`src/rtl/matriz_pkg.sv`:
```
// Shared types and constants for the 8x8 board matrix write-port controller.
package matriz_pkg;
  localparam int DIM    = 8;
  localparam int CELL_W = 9;
  localparam int IDX_W  = 3;
  localparam int CELLS  = DIM * DIM;
  localparam int CNT_W  = 6;

  typedef logic [CELL_W-1:0] cell_t;
  typedef logic [IDX_W-1:0]  idx_t;

  localparam cell_t INIT_VAL = 9'b001000000;

  typedef enum logic {IDLE = 1'b0, CLEAR = 1'b1} ctrl_state_t;
  typedef enum logic {REQ_A = 1'b0, REQ_B = 1'b1} req_id_t;
endpackage

```
`src/rtl/rr_arb2.sv`:
```
// Two-input round-robin arbiter; bit 0 is requester A, bit 1 is requester B.
module rr_arb2
  import matriz_pkg::*;
(
  input  logic       clk,
  input  logic       reset,
  input  logic [1:0] req,
  input  logic       enable,
  input  logic       accept,
  output logic [1:0] grant
);
  req_id_t last_q, last_d;

  always_ff @(posedge clk or posedge reset) begin
    if (reset) last_q <= REQ_B;
    else       last_q <= last_d;
  end

  // On a tie the requester that did not win last time is granted.
  always_comb begin
    grant = 2'b00;
    if (enable) begin
      if (req == 2'b11) grant = (last_q == REQ_B) ? 2'b01 : 2'b10;
      else              grant = req;
    end
  end

  always_comb begin
    last_d = last_q;
    if (accept) last_d = grant[0] ? REQ_A : REQ_B;
  end
endmodule

```
`src/rtl/matriz_ctrl.sv`:
```
// Board matrix write-port controller: post-reset / on-demand clear sweep,
// otherwise round-robin sharing of the write port between requesters A and B.
module matriz_ctrl
  import matriz_pkg::*;
(
  input  logic       clk,
  input  logic       reset,
  input  logic       clear_req,
  input  logic       a_valid,
  input  logic [2:0] a_row,
  input  logic [2:0] a_col,
  input  logic [8:0] a_data,
  output logic       a_ready,
  input  logic       b_valid,
  input  logic [2:0] b_row,
  input  logic [2:0] b_col,
  input  logic [8:0] b_data,
  output logic       b_ready,
  output logic       wr_en,
  output logic [2:0] wr_row,
  output logic [2:0] wr_col,
  output logic [8:0] wr_data,
  output logic       busy,
  output logic       clear_done
);
  ctrl_state_t      state_q, state_d;
  logic [CNT_W-1:0] cnt_q, cnt_d;
  logic             fin_q, fin_d;
  logic             wr_en_q, wr_en_d;
  idx_t             wr_row_q, wr_row_d;
  idx_t             wr_col_q, wr_col_d;
  cell_t            wr_data_q, wr_data_d;
  logic             busy_q, busy_d;
  logic             done_q, done_d;
  logic [1:0]       grant;
  logic             arb_en, acc_a, acc_b;

  rr_arb2 u_arb (
    .clk    (clk),
    .reset  (reset),
    .req    ({b_valid, a_valid}),
    .enable (arb_en),
    .accept (acc_a | acc_b),
    .grant  (grant)
  );

  always_ff @(posedge clk or posedge reset) begin
    if (reset) begin
      state_q   <= CLEAR;
      cnt_q     <= '0;
      fin_q     <= 1'b0;
      wr_en_q   <= 1'b0;
      wr_row_q  <= '0;
      wr_col_q  <= '0;
      wr_data_q <= '0;
      busy_q    <= 1'b0;
      done_q    <= 1'b0;
    end else begin
      state_q   <= state_d;
      cnt_q     <= cnt_d;
      fin_q     <= fin_d;
      wr_en_q   <= wr_en_d;
      wr_row_q  <= wr_row_d;
      wr_col_q  <= wr_col_d;
      wr_data_q <= wr_data_d;
      busy_q    <= busy_d;
      done_q    <= done_d;
    end
  end

  // fin_q marks the extra cycle after cell 63 in which clear_done is produced.
  always_comb begin
    state_d = state_q;
    cnt_d   = cnt_q;
    fin_d   = fin_q;
    case (state_q)
      IDLE: begin
        if (clear_req) begin
          state_d = CLEAR;
          cnt_d   = CNT_W'(1);
          fin_d   = 1'b0;
        end
      end
      CLEAR: begin
        if (fin_q) begin
          state_d = IDLE;
          cnt_d   = '0;
          fin_d   = 1'b0;
        end else begin
          cnt_d = cnt_q + CNT_W'(1);
          fin_d = (cnt_q == CNT_W'(CELLS - 1));
        end
      end
      default: state_d = IDLE;
    endcase
  end

  // A clear requested from IDLE writes cell 0 on the same edge it is sampled.
  always_comb begin
    arb_en    = (state_q == IDLE) && !clear_req;
    a_ready   = grant[0];
    b_ready   = grant[1];
    acc_a     = a_valid && a_ready;
    acc_b     = b_valid && b_ready;
    wr_en_d   = 1'b0;
    wr_row_d  = wr_row_q;
    wr_col_d  = wr_col_q;
    wr_data_d = wr_data_q;
    done_d    = 1'b0;
    busy_d    = (state_d == CLEAR);
    case (state_q)
      IDLE: begin
        if (clear_req) begin
          wr_en_d   = 1'b1;
          wr_row_d  = '0;
          wr_col_d  = '0;
          wr_data_d = INIT_VAL;
        end else if (acc_a) begin
          wr_en_d   = 1'b1;
          wr_row_d  = a_row;
          wr_col_d  = a_col;
          wr_data_d = a_data;
        end else if (acc_b) begin
          wr_en_d   = 1'b1;
          wr_row_d  = b_row;
          wr_col_d  = b_col;
          wr_data_d = b_data;
        end
      end
      CLEAR: begin
        if (fin_q) begin
          done_d = 1'b1;
        end else begin
          wr_en_d   = 1'b1;
          wr_row_d  = cnt_q[5:3];
          wr_col_d  = cnt_q[2:0];
          wr_data_d = INIT_VAL;
        end
      end
      default: ;
    endcase
  end

  assign wr_en      = wr_en_q;
  assign wr_row     = wr_row_q;
  assign wr_col     = wr_col_q;
  assign wr_data    = wr_data_q;
  assign busy       = busy_q;
  assign clear_done = done_q;
endmodule

```
`config.mk`:
```
export PLATFORM = asap7
export DESIGN_NAME = matriz_ctrl
export DESIGN_NICKNAME = d
export VERILOG_FILES = /design/src/rtl/matriz_pkg.sv /design/src/rtl/rr_arb2.sv /design/src/rtl/matriz_ctrl.sv
export SDC_FILE = /design/constraint.sdc
export NUM_CORES = 1
export LEC_CHECK = 0
export BUFFER_PORTS_ARGS = -buffer_cell BUFx2_ASAP7_75t_R
export CAP_MARGIN = 20
export CORE_AREA = 1 1 7.6 8.4
export CORNER = WC
export DETAILED_ROUTE_END_ITERATION = 8
export DIE_AREA = 0 0 8.6 9.4
export PLACE_DENSITY = 0.85
export SLEW_MARGIN = 10
export SYNTH_ARGS = -nofsm -noshare
export SYNTH_HDL_FRONTEND = slang
export SYNTH_HIERARCHICAL = 1
export SYNTH_MINIMUM_KEEP_SIZE = 0
export SYNTH_SLANG_ARGS = --single-unit
export TNS_END_PERCENT = 5
```
`constraint.sdc`:
```
# times in ps, capacitances in fF
create_clock -name clk -period 610 [get_ports clk]
set_input_delay 61 -clock clk [delete_from_list [all_inputs] [get_ports clk]]
set_output_delay 61 -clock clk [all_outputs]
set_load 5 [all_outputs]
```
`asap7_excerpts/config.mk`:
```
# Excerpt of asap7/config.mk
# The design's config.mk overrides what is set with ?=.
export DONT_USE_CELLS          = *x1p*_ASAP7* *xp*_ASAP7*
export DONT_USE_CELLS          += SDF* ICG*
export PLACE_DENSITY ?= 0.60
export MIN_ROUTING_LAYER       ?= M2
export MIN_CLK_ROUTING_LAYER   ?= M4
export MAX_ROUTING_LAYER       ?= M7
```
`asap7_excerpts/tech.lef`:
```
# Excerpt of asap7/lef/asap7_tech_1x_201209.lef
LAYER M2
  TYPE ROUTING ;
  DIRECTION HORIZONTAL ;
  WIDTH 0.018 ;
  PITCH 0.045 0.036 ;
END M2
LAYER M3
  TYPE ROUTING ;
  DIRECTION VERTICAL ;
  PITCH 0.036 ;
  WIDTH 0.018 ;
END M3
LAYER M4
  TYPE ROUTING ;
  DIRECTION HORIZONTAL ;
  PITCH 0.048 ;
  WIDTH 0.024 ;
END M4
LAYER M5
  TYPE ROUTING ;
  DIRECTION VERTICAL ;
  PITCH 0.048 ;
  WIDTH 0.024 ;
END M5
LAYER M6
  TYPE ROUTING ;
  DIRECTION HORIZONTAL ;
  PITCH 0.064 ;
  WIDTH 0.032 ;
END M6
LAYER M7
  TYPE ROUTING ;
  DIRECTION VERTICAL ;
  PITCH 0.064 ;
  WIDTH 0.032 ;
  TYPE ROUTING ;
  DIRECTION VERTICAL ;
END M7
# Excerpt of asap7/lef/asap7sc7p5t_28_R_1x_220121a.lef
SITE asap7sc7p5t
  CLASS CORE ;
  SIZE 0.054 BY 0.270 ;
END asap7sc7p5t
```
`asap7_excerpts/setRC.tcl`:
```
# Excerpt of asap7/setRC.tcl
# kohm/um and fF/um, for estimates until the routed wires are extracted.
set_layer_rc -layer M2 -resistance 4.62311E-02 -capacitance 1.84542E-01
set_layer_rc -layer M3 -resistance 3.63251E-02 -capacitance 1.53955E-01
set_layer_rc -layer M4 -resistance 2.03083E-02 -capacitance 1.89434E-01
set_layer_rc -layer M5 -resistance 1.93005E-02 -capacitance 1.71593E-01
set_layer_rc -layer M6 -resistance 1.18619E-02 -capacitance 1.76146E-01
set_layer_rc -layer M7 -resistance 1.25311E-02 -capacitance 1.47030E-01
set_wire_rc -signal -resistance 3.23151E-02 -capacitance 1.73323E-01
set_wire_rc -clock -resistance 5.13971E-02 -capacitance 1.44549E-01
```
`asap7_excerpts/cells.lib`:
```
/* Parts of the Liberty data used for synthesis and timing (excerpt, values as in the source).
   Cells: for some kinds of gate, the type with the most instances after synthesis (run 1). It also
   covers part of the worst setup path after synthesis (run 1). Some of that path's arcs have their
   delay table, with only the index points near the path's slews and loads. Of an arc's conditions,
   only those that set its delay on the path are kept. Further tables are examples, with their first
   few index points only. All files have the units and conditions of the first. Other cells,
   attributes and tables are omitted. */
/* asap7/lib/NLDM/asap7sc7p5t_AO_RVT_SS_nldm_211120.lib.gz */
library (asap7sc7p5t_AO_RVT_SS_nldm_211120) {
  delay_model : table_lookup;
  capacitive_load_unit (1,ff);
  leakage_power_unit : "1pW";
  time_unit : "1ps";
  voltage_unit : "1V";
  nom_temperature : 100;
  nom_voltage : 0.63;
  operating_conditions (PVT_0P63V_100C) {
    process : 1;
    temperature : 100;
    voltage : 0.63;
  }
  lu_table_template (delay_template_7x7_x1) {
    variable_1 : input_net_transition;
    variable_2 : total_output_net_capacitance;
  }
  power_lut_template (power_template_7x7_x1) {
    variable_1 : input_transition_time;
    variable_2 : total_output_net_capacitance;
  }
  cell (AO21x1_ASAP7_75t_R) {
    area : 0.08748;
    leakage_power () {
      value : 1595.57;
    }
    pin (Y) {
      direction : output;
      function : "(A1 * A2) + (B)";
      internal_power () {
        related_pin : "B";
        when : "(!A1 * !A2)";
        rise_power (power_template_7x7_x1) {
          index_1 ("5, 10, 20");
          index_2 ("0.72, 1.44, 2.88");
          values ( \
            "0.0825674, 0.085276, 0.087346", \
            "0.0801757, 0.0829891, 0.0852547", \
            "0.0757783, 0.0782676, 0.0810863" \
          );
        }
      }
    }
    pin (A1) {
      direction : input;
      capacitance : 0.514506;
    }
    pin (A2) {
      direction : input;
      capacitance : 0.528252;
    }
    pin (B) {
      direction : input;
      capacitance : 0.529141;
    }
  }
  cell (AO22x2_ASAP7_75t_R) {
    area : 0.1458;
    pin (Y) {
      direction : output;
      function : "(A1 * A2) + (B1 * B2)";
      timing () {
        related_pin : "A2";
        timing_sense : positive_unate;
        timing_type : combinational;
        when : "(A1 * !B1 * B2)";
        cell_fall (delay_template_7x7_x1) {
          index_1 ("10, 20, 40, 80");
          index_2 ("1.44, 2.88");
          values ( \
            "40.5313, 45.8939", \
            "42.9464, 48.324", \
            "47.7893, 53.1459", \
            "56.1129, 61.7025" \
          );
        }
      }
    }
    pin (A1) {
      direction : input;
      capacitance : 0.470834;
    }
    pin (A2) {
      direction : input;
      capacitance : 0.516788;
    }
    pin (B1) {
      direction : input;
      capacitance : 0.504317;
    }
    pin (B2) {
      direction : input;
      capacitance : 0.543511;
    }
  }
}
/* asap7/lib/NLDM/asap7sc7p5t_INVBUF_RVT_SS_nldm_220122.lib.gz */
library (asap7sc7p5t_INVBUF_RVT_SS_nldm_211120) {
  lu_table_template (delay_template_7x7_x1) {
    variable_1 : input_net_transition;
    variable_2 : total_output_net_capacitance;
  }
  cell (BUFx2_ASAP7_75t_R) {
    area : 0.0729;
    leakage_power () {
      value : 1885.9;
    }
    pin (Y) {
      direction : output;
      function : "A";
      timing () {
        related_pin : "A";
        timing_sense : positive_unate;
        timing_type : combinational;
        cell_fall (delay_template_7x7_x1) {
          index_1 ("10, 20, 40, 80");
          index_2 ("2.88, 5.76");
          values ( \
            "33.9744, 41.8852", \
            "37.607, 45.5072", \
            "44.6455, 52.5143", \
            "56.051, 64.2226" \
          );
        }
      }
    }
    pin (A) {
      direction : input;
      capacitance : 0.5065;
    }
  }
  cell (INVx1_ASAP7_75t_R) {
    area : 0.04374;
    leakage_power () {
      value : 707.158;
    }
    pin (Y) {
      direction : output;
      function : "!A";
    }
    pin (A) {
      direction : input;
      capacitance : 0.578766;
    }
  }
}
/* asap7/lib/NLDM/asap7sc7p5t_OA_RVT_SS_nldm_211120.lib.gz */
library (asap7sc7p5t_OA_RVT_SS_nldm_211120) {
  lu_table_template (delay_template_7x7_x1) {
    variable_1 : input_net_transition;
    variable_2 : total_output_net_capacitance;
  }
  cell (OA211x2_ASAP7_75t_R) {
    area : 0.11664;
    pin (Y) {
      direction : output;
      function : "(A1 * B * C) + (A2 * B * C)";
      timing () {
        related_pin : "B";
        timing_sense : positive_unate;
        timing_type : combinational;
        when : "(A1 * A2 * C)";
        cell_fall (delay_template_7x7_x1) {
          index_1 ("10, 20, 40");
          index_2 ("1.44, 2.88");
          values ( \
            "54.3689, 60.5942", \
            "57.5715, 63.7942", \
            "64.5959, 70.8144" \
          );
        }
      }
    }
    pin (A1) {
      direction : input;
      capacitance : 0.452518;
    }
    pin (A2) {
      direction : input;
      capacitance : 0.481403;
    }
    pin (B) {
      direction : input;
      capacitance : 0.364942;
    }
    pin (C) {
      direction : input;
      capacitance : 0.375156;
    }
  }
  cell (OAI21x1_ASAP7_75t_R) {
    area : 0.11664;
    pin (Y) {
      direction : output;
      function : "(!A1 * !A2) + (!B)";
      timing () {
        related_pin : "B";
        timing_sense : negative_unate;
        timing_type : combinational;
        when : "(!A1 * A2)";
        cell_rise (delay_template_7x7_x1) {
          index_1 ("10, 20, 40");
          index_2 ("5.76, 11.52");
          values ( \
            "26.6699, 45.2691", \
            "30.3401, 48.9148", \
            "37.7898, 56.5249" \
          );
        }
      }
    }
    pin (A1) {
      direction : input;
      capacitance : 1.02824;
    }
    pin (A2) {
      direction : input;
      capacitance : 0.874367;
    }
    pin (B) {
      direction : input;
      capacitance : 1.16756;
    }
  }
}
/* asap7/lib/NLDM/asap7sc7p5t_SEQ_RVT_SS_nldm_220123.lib */
library (asap7sc7p5t_SEQ_RVT_SS_nldm_220123) {
  lu_table_template (delay_template_7x7) {
    variable_1 : input_net_transition;
    variable_2 : total_output_net_capacitance;
  }
  power_lut_template (passive_power_template_7x1) {
    variable_1 : input_transition_time;
  }
  cell (DFFASRHQNx1_ASAP7_75t_R) {
    area : 0.37908;
    leakage_power () {
      value : 4004.39;
    }
    pin (QN) {
      direction : output;
      function : "IQN";
      timing () {
        related_pin : "CLK";
        timing_sense : non_unate;
        timing_type : rising_edge;
        cell_fall (delay_template_7x7) {
          index_1 ("5, 10, 20");
          index_2 ("0.72, 1.44, 2.88");
          values ( \
            "80.3453, 89.6984, 103.894", \
            "82.1774, 91.5516, 105.75", \
            "85.879, 95.2297, 109.433" \
          );
        }
      }
    }
    pin (CLK) {
      direction : input;
      capacitance : 0.433982;
      internal_power () {
        when : "(!D * !RESETN * !SETN * !QN)";
        rise_power (passive_power_template_7x1) {
          index_1 ("5, 10, 20");
          values ( \
            "0.212268, 0.210696, 0.208206" \
          );
        }
      }
    }
    pin (D) {
      direction : input;
      capacitance : 0.527811;
    }
    pin (RESETN) {
      direction : input;
      capacitance : 0.704025;
    }
    pin (SETN) {
      direction : input;
      capacitance : 1.02641;
    }
    ff (IQN,IQNN) {
      clear : "!SETN";
      clocked_on : "CLK";
      next_state : "!D";
      preset : "!RESETN";
    }
  }
}
/* asap7/lib/NLDM/asap7sc7p5t_SIMPLE_RVT_SS_nldm_211120.lib.gz */
library (asap7sc7p5t_SIMPLE_RVT_SS_nldm_211120) {
  lu_table_template (delay_template_7x7_x1) {
    variable_1 : input_net_transition;
    variable_2 : total_output_net_capacitance;
  }
  cell (AND2x2_ASAP7_75t_R) {
    area : 0.08748;
    pin (Y) {
      direction : output;
      function : "(A * B)";
      timing () {
        related_pin : "A";
        timing_sense : positive_unate;
        timing_type : combinational;
        cell_fall (delay_template_7x7_x1) {
          index_1 ("20, 40");
          index_2 ("2.88, 5.76");
          values ( \
            "39.6551, 47.6741", \
            "47.0452, 55.0957" \
          );
        }
      }
    }
    pin (A) {
      direction : input;
      capacitance : 0.447496;
    }
    pin (B) {
      direction : input;
      capacitance : 0.490388;
    }
  }
  cell (NAND2x1_ASAP7_75t_R) {
    area : 0.08748;
    pin (Y) {
      direction : output;
      function : "(!A) + (!B)";
      timing () {
        related_pin : "B";
        timing_sense : negative_unate;
        timing_type : combinational;
        cell_fall (delay_template_7x7_x1) {
          index_1 ("20, 40");
          index_2 ("0.72, 1.44");
          values ( \
            "13.6523, 17.3212", \
            "17.6222, 22.6604" \
          );
        }
      }
    }
    pin (A) {
      direction : input;
      capacitance : 0.924899;
    }
    pin (B) {
      direction : input;
      capacitance : 0.924444;
    }
  }
}
```
# Yosys cells after proc, flatten, opt, wreduce, memory -nomap -nowiden
# Index checks and enable logic that the tools add are counted.
# W data, S select, Z words.
[op_classes] shifts=0 bitwise=2 addsub=1 n_lt_le_gt_ge=0 eq_ne=5 n_div=0 n_mux=34 reduce_logical=5 n_mul=0
[op_table] op="$mux W9" n=4
[op_table] op="$mux W3" n=8
[op_table] op="$pmux W9 S2" n=1
[op_table] op="$mux W6" n=2
[op_table] op="$pmux W3 S2" n=2
[op_table] op="$pmux W6 S2" n=1
[op_table] op="$mux W1" n=10
[op_table] op="$add A6 B1 Y6 const B" n=1
[op_table] op="$eq A6 B6 Y1 const B" n=1
[op_table] op="$mux W2" n=3
[op_table] op="$pmux W1 S2" n=3
[op_table] op="$ne A2 B2 Y1 const B" n=2
[op_table] op="$ne A4 B4 Y1 const B" n=1
[op_table] op="$logic_and A1 B1 Y1" n=3
[op_table] op="$eq A2 B2 Y1 const B" n=1
[op_table] op="$reduce_and A2 Y1" n=1
[op_table] op="$logic_not A1 Y1" n=1
[op_table] op="$not A1 Y1" n=1
[op_table] op="$or A1 B1 Y1" n=1
[word_totals] mem_bits_ro=0 output_inout_bits=20 mem_bits_rw=0 elab_cells=57 reg_bits=27 in_bits=35 memories=0 latchBits=0

# Logic depth before layout (Yosys ltp)
# Gate-level depths: netlist (run 1).
[logic_depth] word_depth=8 ltp_mapped=11 ltp_nobuf=8

# Cells and area by module
# The synthesis (run 1) kept the hierarchy.
[by_module_without_submodules] module="matriz_ctrl" seq_area_each_um2=9.856 cells_each=167 area_per_inst_um2=22.191 n_inst=1
[by_module_without_submodules] module="rr_arb2" seq_area_each_um2=0.379 cells_each=12 area_per_inst_um2=1.268 n_inst=1

# Worst setup path before layout (run 1)
# No wires, ideal clock.
[synth_path] path_type="reg2reg" from="reg state_q" to="reg wr_data_q[8] (netlist: wr_data[8])" t_arrival_ps=529.3 stages_incl_launch_ff=12 slack_ps=70.1 setup_time_ps=10.6 t_required_ps=599.4 path_buffers=5 synth_period_minus_slack_ps=539.9 cell_sequence="DFFASRHQNx1 -> BUFx2 -> AND2x2 -> OA211x2 -> BUFx2 -> AO22x2 -> BUFx6f -> OAI21x1 -> BUFx6f -> NAND2x1 -> OA211x2 -> BUFx6f"
[synth_via] elab_cells_between_ends=11 cone_classes="2 x eq/ne; 4 x mux; 1 x bitwise; 4 x reduce/logical"
[synth_lines] item="start: declaration" line="matriz_ctrl.sv:26" text="ctrl_state_t state_q, state_d;"
[synth_lines] item="start signal: assignment" line="matriz_ctrl.sv:59" text="state_q <= state_d;"
[synth_lines] item="$not A1 Y1"
[synth_lines] item="$logic_and A1 B1 Y1" line="matriz_ctrl.sv:100" text="arb_en = (state_q == IDLE) && !clear_req;"
[synth_lines] item="net arb_en" line="matriz_ctrl.sv:36" text="logic arb_en, acc_a, acc_b;"
[synth_lines] item="$mux W2" line="rr_arb2.sv:22" text="if (enable) begin"
[synth_lines] item="net b_ready" line="matriz_ctrl.sv:18" text="output logic b_ready,"
[synth_lines] item="$logic_and A1 B1 Y1" line="matriz_ctrl.sv:104" text="acc_b = b_valid && b_ready;"
[synth_lines] item="$ne A4 B4 Y1 (no source line)"
[synth_lines] item="$reduce_and A2 Y1 (no source line)"
[synth_lines] item="end signal: assignment" line="matriz_ctrl.sv:65" text="wr_data_q <= wr_data_d;"
[synth_lines] item="end: declaration" line="matriz_ctrl.sv:32" text="cell_t wr_data_q, wr_data_d;"
# The timed path passes the listed nets, and every way through them passes these cells.
# A chain may end at the register's enable or synchronous reset.

# Worst setup path in the final report (run 1)
[layout_path] from="reg state_q" to="reg wr_data_q[6] (netlist: wr_data[6])"
[layout_via] elab_chain_cells=7 elab_cells_between_ends=11 cone_classes="2 x eq/ne; 4 x mux; 1 x bitwise; 4 x reduce/logical"
[layout_rtl] item="$not A1 Y1 *"
[layout_rtl] item="$logic_and A1 B1 Y1 *" line="matriz_ctrl.sv:100"
[layout_rtl] item="net arb_en" line="matriz_ctrl.sv:36"
[layout_rtl] item="$mux W2 *" line="rr_arb2.sv:22"
[layout_rtl] item="$logic_and A1 B1 Y1" line="matriz_ctrl.sv:103" text="acc_a = a_valid && a_ready;"
[layout_rtl] item="$mux W9" line="matriz_ctrl.sv:118" text="end else if (acc_a) begin"
[layout_rtl] item="$mux W9" line="matriz_ctrl.sv:113" text="if (clear_req) begin"
[layout_rtl] item="$pmux W9 S2" line="matriz_ctrl.sv:111" text="case (state_q)"
# Mark *: on every way through the listed nets, which the timed path passes. The rest lies on a longest branch.

# Use of the excerpt's cells after synthesis (run 1)
[synth_cells_by_type] lib_cell="INVx1" n=33 total_area_um2=1.443
[synth_cells_by_type] lib_cell="DFFASRHQNx1" n=27 total_area_um2=10.235
[synth_cells_by_type] lib_cell="AO21x1" n=21 total_area_um2=1.837
[synth_cells_by_type] lib_cell="BUFx2" n=17 total_area_um2=1.239
[synth_cells_by_type] lib_cell="NAND2x1" n=11 total_area_um2=0.962
[synth_cells_by_type] lib_cell="OA211x2" n=9 total_area_um2=1.050
[synth_cells_by_type] lib_cell="OAI21x1" n=7 total_area_um2=0.816
[synth_cells_by_type] lib_cell="AND2x2" n=5 total_area_um2=0.437
[synth_cells_by_type] lib_cell="AO22x2" n=1 total_area_um2=0.146
[synth_cells_by_type] lib_cell="types not in the excerpt (15)" n=48 total_area_um2=5.293
[synth_cells_by_type] lib_cell="all cells" n=179 total_area_um2=23.459

# Slew, load and delay along the worst setup path after synthesis (run 1)
# No wires, ideal clock.
[synth_path_start] path_type="reg2reg" launch_clock_arrival_ps=0.0
[synth_path_arcs] lib_cell="DFFASRHQNx1" pins="CLK->QN" edge_in_out="rise->fall" input_slew_ps=0.0 fanout=1 load_fF=0.51 cell_delay_ps=75.7
[synth_path_arcs] lib_cell="BUFx2" pins="A->Y" edge_in_out="fall->fall" input_slew_ps=32.1 fanout=9 load_fF=5.31 cell_delay_ps=48.5
[synth_path_arcs] lib_cell="AND2x2" pins="A->Y" edge_in_out="fall->fall" input_slew_ps=33.5 fanout=7 load_fF=3.98 cell_delay_ps=47.7
[synth_path_arcs] lib_cell="OA211x2" pins="B->Y" edge_in_out="fall->fall" input_slew_ps=27.7 fanout=1 load_fF=0.51 cell_delay_ps=56.2
[synth_path_arcs] lib_cell="BUFx2" pins="A->Y" edge_in_out="fall->fall" input_slew_ps=19.8 fanout=2 load_fF=5.52 cell_delay_ps=44.8
[synth_path_arcs] lib_cell="AO22x2" pins="A2->Y" edge_in_out="fall->fall" input_slew_ps=34.3 fanout=1 load_fF=1.12 cell_delay_ps=45.2
[synth_path_arcs] lib_cell="BUFx6f" pins="A->Y" edge_in_out="fall->fall" input_slew_ps=16.7 fanout=4 load_fF=3.27 cell_delay_ps=28.1
[synth_path_arcs] lib_cell="OAI21x1" pins="B->Y" edge_in_out="fall->rise" input_slew_ps=12.9 fanout=9 load_fF=8.50 cell_delay_ps=36.6
[synth_path_arcs] lib_cell="BUFx6f" pins="A->Y" edge_in_out="rise->rise" input_slew_ps=130.2 fanout=10 load_fF=5.02 cell_delay_ps=53.2
[synth_path_arcs] lib_cell="NAND2x1" pins="B->Y" edge_in_out="rise->fall" input_slew_ps=22.6 fanout=1 load_fF=0.36 cell_delay_ps=12.2
[synth_path_arcs] lib_cell="OA211x2" pins="B->Y" edge_in_out="fall->fall" input_slew_ps=12.8 fanout=1 load_fF=1.12 cell_delay_ps=53.9
[synth_path_arcs] lib_cell="BUFx6f" pins="A->Y" edge_in_out="fall->fall" input_slew_ps=23.0 fanout=1 load_fF=0.52 cell_delay_ps=27.1
[synth_capture] t_arrival_ps=529.3 t_required_ps=599.4 slack_ps=70.1

==> results by stage, run 1 <==
Cells and area:
- The count of cells in the finished layout, fillers not included, comes to ~300.
- Relative to the synthesized area, the layout overhead comes to 23.5%.
- The number of diodes added for antenna fixing is 0.
- Cells with a size suffix above 1 make up about a third of the layout.
- For this run, the post-layout net count is between 200 and 300.
- The filler cells instantiated in the layout total approximately 270.
- The final core utilization is 60.8%.

Power:
- The total power of the final layout is 129 uW.
- Dividing total power by cell area gives a power density of 4450 nW/um^2.
- The analysis attributes to cell leakage a power of about 0.30 uW.
- The maximum vdd drop is about 1.2 mV.

Yosys:
- Yosys printed 33 warnings.
- The most common flop cell mapped by yosys is DFFASRHQNx1_ASAP7_75t_R.
- After synthesis the netlist holds a flip-flop and latch count of 27.
- The number of distinct library cells after synthesis is 24.
- The fraction of registers with async set or reset after synthesis is 100%.
- After technology mapping, the gate count stands at approximately 180.
- The cell area that synthesis handed to floorplanning was ~23 sq um.
- In this run the mean area of a mapped cell was 0.131 sq um.
- The sequential fraction of the synthesis area is 43.6%.

STA:
- The upper clock frequency limit is 1.91 GHz.
- The count of final max-slew check failures came to 0.
- The final-report hold violation count was 0.
- Setup repair after global routing left no endpoint under its margin.
- The worst hold margin is 19.5 ps.
- Setup violations remaining at the end of the flow were counted as 0.
- Measured against its own limit, the worst slew margin works out to a little under a third.
- The post-route clock skew is a little under 7 ps.
- The total negative setup slack is 0 ps.
- The routed design could run at a clock period as short as roughly 520 ps.
- The slew at the pin closest to its max-slew limit is 220 ps.
- The final period utilization is a little under nine tenths.

Critical path:
- In this run the worst path has a maximum fanout of 18.
- The capturing element type of the critical path is a register.
- The kind of start point of the critical path is a register.
- The number of cells on the worst reg-to-reg path is 7.
- For flop-to-flop paths, the worst setup slack is about 87 ps.
- In this run the critical register-to-register path is captured at wr_data[6].
- At the worst endpoint, the arrival time is approximately 570 ps.
- The worst register-to-register path begins at state_q.
- STA puts the critical path data required time at around 660 ps.
- The class of the most critical setup path is register to register.

Floorplan:
- The floorplan row count is 27.
- 55 I/O pins were placed.
- In this run the horizontal extent of the chip is around 8.6 um.
- The die is approximately 9.4 um tall.
- The floorplan step defined a core boundary enclosing about 48 sq um.
- For this configuration, the core starts out at a cell density of around half.
- The floorplan step defined a die boundary enclosing approximately 81 sq um.

Clock tree:
- The longest clock path from root to sink contains 2 buffers.
- The clock net in this run drives a total of 27 sinks.
- The CTS buffer count is 3.
- The cell sitting at the root of the clock tree is a BUFx2_ASAP7_75t_R.
- The CTS tree is done.
- The clock transition at the registers of the reported paths is roughly 67 ps.
- CTS built an H-tree with a depth of 1.
- The clock insertion delay at the later pin of the skew report is between 70 and 80 ps.
- The number of buffers added for setup after CTS is 0.

Detailed routing:
- The first TritonRoute pass finished after 4 iterations.
- The number of remaining DRC errors is 0.
- Across all layers, the routed design uses 1779 vias.
- After detailed routing, the number of vias per cell comes to 5.91.
- Summed over all nets, wire length on M4 after detailed routing comes to 47 um.
- For this block, wires on M2 add up to 147 um.
- The first routing iteration left around 50 violations.
- The uppermost signal routing layer after detailed routing is M5.
- The detailed-route wire length is roughly 470 um.
- The wire length per cell after detailed routing is approximately 1.5 um.
- Wire segments on M3 add up to 235 um in the final route.
- The residual antenna-violating net count after detailed routing is 0.

Job:
- The max-cap check violation count is 0.

Global routing:
- The combined global-route utilization of all metal layers is around 7.2%.
- The pin count of the biggest net entering global routing is 20.
- Summed over all layers, the global routing overflow is 0.
- The wire length of the first global-routing pass is roughly 750 um.
- The number of global-route vias before repair was 1742.

Placement:
- The count of buffers added on input and output ports is 54.
- The HPWL after detailed placement is 388 um.
- Once placement completed, the tool counted placed cells totaling roughly 300.
- The congestion estimate from routability-driven global placement came to around 0.5.

Hold path:
- The path class of the lowest-slack min-delay path is primary input to asynchronous set/reset pin.

Status:
- The flow ran to the end, and the final reports show no timing, DRC or antenna violations.
layout by cell type (no fill, tap or decap):
| master | count |
|---|---|
| BUFx2_ASAP7_75t_R | 64 |
| INVx1_ASAP7_75t_R | 33 |
| DFFASRHQNx1_ASAP7_75t_R | 27 |
| TIEHIx1_ASAP7_75t_R | 27 |
| AO21x1_ASAP7_75t_R | 21 |
| NAND2x1_ASAP7_75t_R | 11 |
| AND3x1_ASAP7_75t_R | 11 |
| AOI21x1_ASAP7_75t_R | 9 |
| OA211x2_ASAP7_75t_R | 9 |
| OAI21x1_ASAP7_75t_R | 7 |
| AO221x1_ASAP7_75t_R | 6 |
| AND2x2_ASAP7_75t_R | 5 |
| OA21x2_ASAP7_75t_R | 3 |
| AO32x1_ASAP7_75t_R | 3 |
| OR4x1_ASAP7_75t_R | 2 |
| NOR2x1_ASAP7_75t_R | 2 |
| AO22x2_ASAP7_75t_R | 1 |
| AND2x4_ASAP7_75t_R | 1 |
| INVx2_ASAP7_75t_R | 1 |
| OR3x1_ASAP7_75t_R | 1 |
| OAI22x1_ASAP7_75t_R | 1 |
| XNOR2x2_ASAP7_75t_R | 1 |
| AND4x1_ASAP7_75t_R | 1 |
logic make-up after synthesis:
kind of cell / count (synthesis) / synth area share (%)
AO/OA/AOI/OAI: 60 / 28.0
buffers and inverters: 55 / 14.2
AND/OR/NAND/NOR: 34 / 13.1
flip-flops: 27 / 43.6
other: 2 / 0.373
XOR/XNOR: 1 / 0.684
sequential cells by signal, indices dropped and copies added, names as in the netlist, 3 cells and up:
register / flops
wr_data: 9
cnt_q: 6
wr_col: 3
wr_row: 3
layout make-up:
class	instances	area (sq um)	area share, %
Inverter	34	1.50	5.18
Sequential cell	27	10.2	35.3
Timing Repair Buffer	60	4.37	15.1
Multi-Input combinational cell	95	9.81	33.9
Clock buffer	4	0.292	1.01
Tie cell	27	1.18	4.08
Tap cell	54	1.57	5.44
synthesized netlist by cell type, types with 3 or more instances:
| master | count | area [sq um] |
|---|---|---|
| AO221x1_ASAP7_75t_R | 6 | 0.875 |
| OA211x2_ASAP7_75t_R | 9 | 1.05 |
| NAND2x1_ASAP7_75t_R | 11 | 0.962 |
| AND2x2_ASAP7_75t_R | 5 | 0.437 |
| AND3x1_ASAP7_75t_R | 11 | 0.962 |
| DFFASRHQNx1_ASAP7_75t_R | 27 | 10.2 |
| INVx1_ASAP7_75t_R | 33 | 1.44 |
| AOI21x1_ASAP7_75t_R | 9 | 1.05 |
| BUFx2_ASAP7_75t_R | 17 | 1.24 |
| OAI21x1_ASAP7_75t_R | 7 | 0.816 |
| BUFx6f_ASAP7_75t_R | 4 | 0.583 |
| AO21x1_ASAP7_75t_R | 21 | 1.84 |
| AO32x1_ASAP7_75t_R | 3 | 0.350 |
| OA21x2_ASAP7_75t_R | 3 | 0.306 |
critical path: stages, from the launching register on:
cell and delay (ps):
DFFASRHQNx1_ASAP7_75t_R 99, AND2x2_ASAP7_75t_R 48, AND3x1_ASAP7_75t_R 84, AO22x2_ASAP7_75t_R 65, OAI21x1_ASAP7_75t_R 80, AND2x4_ASAP7_75t_R 71, INVx2_ASAP7_75t_R 16, OA21x2_ASAP7_75t_R 31
where the power goes:
| group | switching (uW) | total (uW) | internal [uW] |
|---|---|---|---|
| Clock | 11.5 | 16.7 | 5.23 |
| Sequential | 9.40 | 56.0 | 46.5 |
| Combinational | 30.3 | 56.1 | 25.6 |
| Total | 51.2 | 129 | 77.4 |
routing by layer:
| metal | global-route usage, % | up-vias |
|---|---|---|
| M1 | - | 695 |
| M2 | 14.7 | 904 |
| M3 | 15.4 | 141 |
| M4 | 1.25 | 39 |
| M5 | 3.82 | 0 |
| M6 | 0 | 0 |
| M7 | 0 | - |
through the flow:
stage | instance area, sq um | worst slack [ps]
after CTS | 29.0 | 87.3
after floorplan | 24.6 | 70.1
after global placement | 28.5 | 82.5
after detailed placement | 28.5 | 67.3
final | 29.0 | 86.9
after global routing | 29.0 | 67.7
worst max-delay path by stage:
| stage | startpoint | endpoint | slack [ps] | depth (start not counted) |
|---|---|---|---|---|
| after CTS | state_q | wr_data[6] | 87 | 7 |
| after floorplan | state_q | wr_data[8] | 70 | 11 |
| after global placement | clear_req | wr_data[6] | 83 | 9 |
| after detailed placement | clear_req | wr_data[6] | 67 | 9 |
| final | state_q | wr_data[6] | 87 | 7 |
| after global routing | state_q | wr_data[6] | 68 | 7 |
timing repair:
| item | in CTS | in global routing |
|---|---|---|
| resized for setup | 0 | 0 |
| hold buffers | 2 | 0 |
| endpoints found under the hold margin | 1 | 0 |
Note: power is estimated with default switching activity, not from simulation.
==> inputs of run 2 (changes only) <==
--- a/config.mk
+++ b/config.mk
@@ -7,11 +7,11 @@
 export LEC_CHECK = 0
 export BUFFER_PORTS_ARGS = -buffer_cell BUFx2_ASAP7_75t_R
 export CAP_MARGIN = 20
-export CORE_AREA = 1 1 7.6 8.4
+export CORE_AREA = 1 1 8.5 9.4
 export CORNER = WC
 export DETAILED_ROUTE_END_ITERATION = 8
-export DIE_AREA = 0 0 8.6 9.4
-export PLACE_DENSITY = 0.85
+export DIE_AREA = 0 0 9.5 10.4
+export PLACE_DENSITY = 0.71
 export SLEW_MARGIN = 10
 export SYNTH_ARGS = -nofsm -noshare
 export SYNTH_HDL_FRONTEND = slang
==> run 2 against run 1 <==
  * Clock skew up 1.9 ps
  * First-iteration DRC count up 37%
  * Sequential share of layout area down 0.21 points
  * Critical path type unchanged
  * Non-clock buffer count unchanged
  * Cell count up 2.0%
  * Critical endpoint unchanged
  * Critical path depth unchanged
  * Largest cell class unchanged
  * Fmax up 0.73%
  * Combinational power about the same
  * Worst hold slack better by 1.2 ps
  * Power down 0.47%
  * Sequential power about the same
==> results by stage, run 2 (synthesis results as in run 1) <==
Status:
- The run finished with clean final reports.

Critical path:
- The delay of the slowest cell on the worst path is 99 ps (about the same).
- The critical path in this run is classified as register to register.
- The end of the critical path is wr_data[6].
- The slowest stage of the critical path belongs to the cell DFFASRHQNx1_ASAP7_75t_R.
- The critical path goes through AND2x2 > AND3x1 > AO22x2 > OAI21x1 > AND2x4 > INVx2 > OA21x2.
- The worst register-to-register path ends at wr_data[6].
- The launch point of the critical path is state_q.
- STA classifies the critical path startpoint as a register.
- The number of cells on the worst reg-to-reg path is 7 (unchanged).
- The maximum fanout count along the critical path is 18 (unchanged).
- The startpoint of the worst register-to-register path is state_q.
- The endpoint required time on the critical path is 665 ps (+5 ps).
- The capturing element type of the critical path is a register.
- The data arrival time at the worst-slack endpoint came to 574 ps (about the same).
- The flop-to-flop setup slack came to 91 ps (+4 ps).

Detailed routing:
- The total number of vias is 1743 (-2.0%).
- The number of remaining DRC errors came to 0 (unchanged).
- The average vias per placed instance was 5.68 (-3.9%).
- The wire length per cell after detailed routing came to 1.53 um (-1.1%).
- The number of detailed-routing iterations run before antenna repair is 4 (unchanged).
- The residual antenna-violating net count after detailed routing came to 0 (unchanged).
- The detailed-route wire length came to 470 um (+0.86%).
- The DRC marker count from the first detailed-route iteration is 67 (+37%).

Clock tree:
- The maximum level of the CTS H-tree was 1 (unchanged).
- The CTS tree is done.
- The CTS buffer count came to 3 (unchanged).
- The largest buffer count on any clock path was 2 (unchanged).
- The clock transition at the registers of the reported paths is 63 ps (-3 ps).
- The tree is rooted in a BUFx2_ASAP7_75t_R.
- The total number of clock tree sinks is 27 (unchanged).
- The clock insertion delay at the later pin of the skew report is 75 ps (about the same).
- The post-cts resize count is 0 (unchanged).

STA:
- The count of final max-slew check failures is 0 (unchanged).
- The slew at the pin closest to its max-slew limit is 226 ps (+5.76 ps).
- The final-report hold violation count is 0 (unchanged).
- The final period utilization is 85.1% (-0.62 points).
- The shortest period the worst path allows is 519 ps (-3.79 ps).
- The final worst slack was 90.7 ps (+3.79 ps).
- The number of endpoints failing setup at the final stage is 0 (unchanged).
- The relative max-transition margin was 29.4% (-1.8 points).
- The total negative setup slack is 0 ps (unchanged).
- The post-route clock skew was 8.88 ps (+1.93 ps).
- The upper clock frequency limit is 1.93 GHz (+0.73%).
- Setup repair after global routing left no endpoint under its margin.

Global routing:
- The combined global-route utilization of all metal layers is 5.95% (-1.3 points).
- The number of global-route vias before repair is 1667 (-4.3%).
- The total congestion overflow after global routing is 0 (unchanged).
- After global routing, the most crowded layer is M2.
- The M4 routing resource usage after global routing came to 1.51% (+0.26 points).
- The wire length of the first global-routing pass is 742 um (-1.3%).
- The global routing M2 resource utilization is 12.4% (-2.3 points).
- The M3 usage in global routing is 11.6% (-3.7 points).
- The pin count of the biggest net entering global routing is 20 (unchanged).

Cells and area:
- The count of nets after finishing is 283 (unchanged).
- The fraction of layout cells with a size suffix above 1 is 34.4% (unchanged).
- The area growth from synthesis to layout is 24.2%.
- The final cell count without fillers is 307 (+2.0%).
- The number of flip-flops in the largest register is 9 (unchanged).
- The number of diodes added for antenna fixing is 0 (unchanged).
- Leaving out fill and tap cells, the most frequent cells in the layout are BUFx2_ASAP7_75t_R (64), INVx1_ASAP7_75t_R (33), DFFASRHQNx1_ASAP7_75t_R (27), TIEHIx1_ASAP7_75t_R (27), AO21x1_ASAP7_75t_R (21).
- The leading cell type in the layout, fill and taps excluded is BUFx2_ASAP7_75t_R.

Floorplan:
- The vertical extent of the die is 10.4 um (+11%).
- The overall die area was 98.8 sq um (+22%).
- The initial core utilization came to 38.9% (-10 points).
- The core area is 60.4 sq um (+27%).
- The number of ports placed on the die boundary was 55 (unchanged).
- The width of the die came to 9.50 um (+10%).
- The floorplan row count is 30 (+11%).

Power:
- The standby leakage power is 0.296 uW (unchanged).
- The maximum vdd drop is 1.23 mV (-1.5%).
- The cell area power density is 4400 nW/um^2 (-1.1%).

Placement:
- The routability congestion estimate from global placement is 0.541 (+5.6%).
- The half-perimeter wire length after detailed placement is 383 um (-1.4%).
- The post-placement worst setup slack is 65.1 ps (-2.12 ps).
- The number of buffer cells added on primary ports came to 54 (unchanged).
- The cell total after placement came to 301 (+2.0%).

Hold path:
- The tightest min-delay check is of the primary input to asynchronous set/reset pin type.

Job:
- The max-cap check violation count is 0 (unchanged).
run 2: cell counts in the layout (fill, tap and decap cells not counted):
No cell type changed its count.
run 2: power breakdown:
part / leakage [uW] / internal (uW) / switching, uW
sequential: 0.0607 / 46.5 / 9.27
clock: 0.00377 / 5.23 / 11.4
combinational: 0.231 / 25.6 / 29.9
run 2: cell type report:
class | instances | area, sq um
inverter | 34 | 1.50
timing repair buffer | 60 | 4.37
sequential | 27 | 10.2
tie | 27 | 1.18
fill | 346 | 31.2
tap | 60 | 1.75
multi-input combinational | 95 | 9.81
clock buffer | 4 | 0.292
run 2: worst min-delay path by stage:
| stage | from | end | slack [ps] |
|---|---|---|---|
| 2_1_floorplan | reset | u_arb/last_q | 31 |
| 3_3_place_gp | reset | u_arb/last_q | 60 |
| 3_5_place_dp | reset | u_arb/last_q | 61 |
| 4_1_cts | reset | u_arb/last_q | 18 |
| 5_1_grt | reset | u_arb/last_q | 17 |
| 6_report | reset | u_arb/last_q | 21 |
run 2: critical path, delay by kind of cell (launching register included):
kind	cells	cell delay, ps
buffers and inverters	1	16
AO/OA/AOI/OAI	3	178
flip-flops	1	99
AND/OR/NAND/NOR	3	204
run 2: stage by stage:
| stage | area [sq um] | power [uW] | util [%] | hold slack [ps] |
|---|---|---|---|---|
| finish | 29.1 | 128 | 48.3 | 20.7 |
| global route | 29.1 | 134 | 48.3 | 16.7 |
| CTS | 29.1 | 129 | 48.3 | 18.0 |
| detailed placement | 28.7 | 113 | 47.6 | 61.1 |
| global placement | 28.7 | 112 | 47.6 | 60.5 |
| floorplan | 24.6 | 102 | - | 30.9 |
run 2: repair_timing:
item / 4_1_cts / 5_1_grt
setup buffers: 0 / 0
hold buffers: 2 / 0
endpoints found under the hold margin: 1 / 0
run 2: per-layer routing:
| metal | vias to the layer above | wire, um | part of all wire [%] |
|---|---|---|---|
| M1 | 695 | - | - |
| M4 | 39 | 44 | 9.4 |
| M2 | 907 | 161 | 34 |
| M6 | 0 | 0 | 0 |
| M5 | 0 | 39 | 8.3 |
| M7 | - | 0 | 0 |
| M3 | 102 | 225 | 48 |
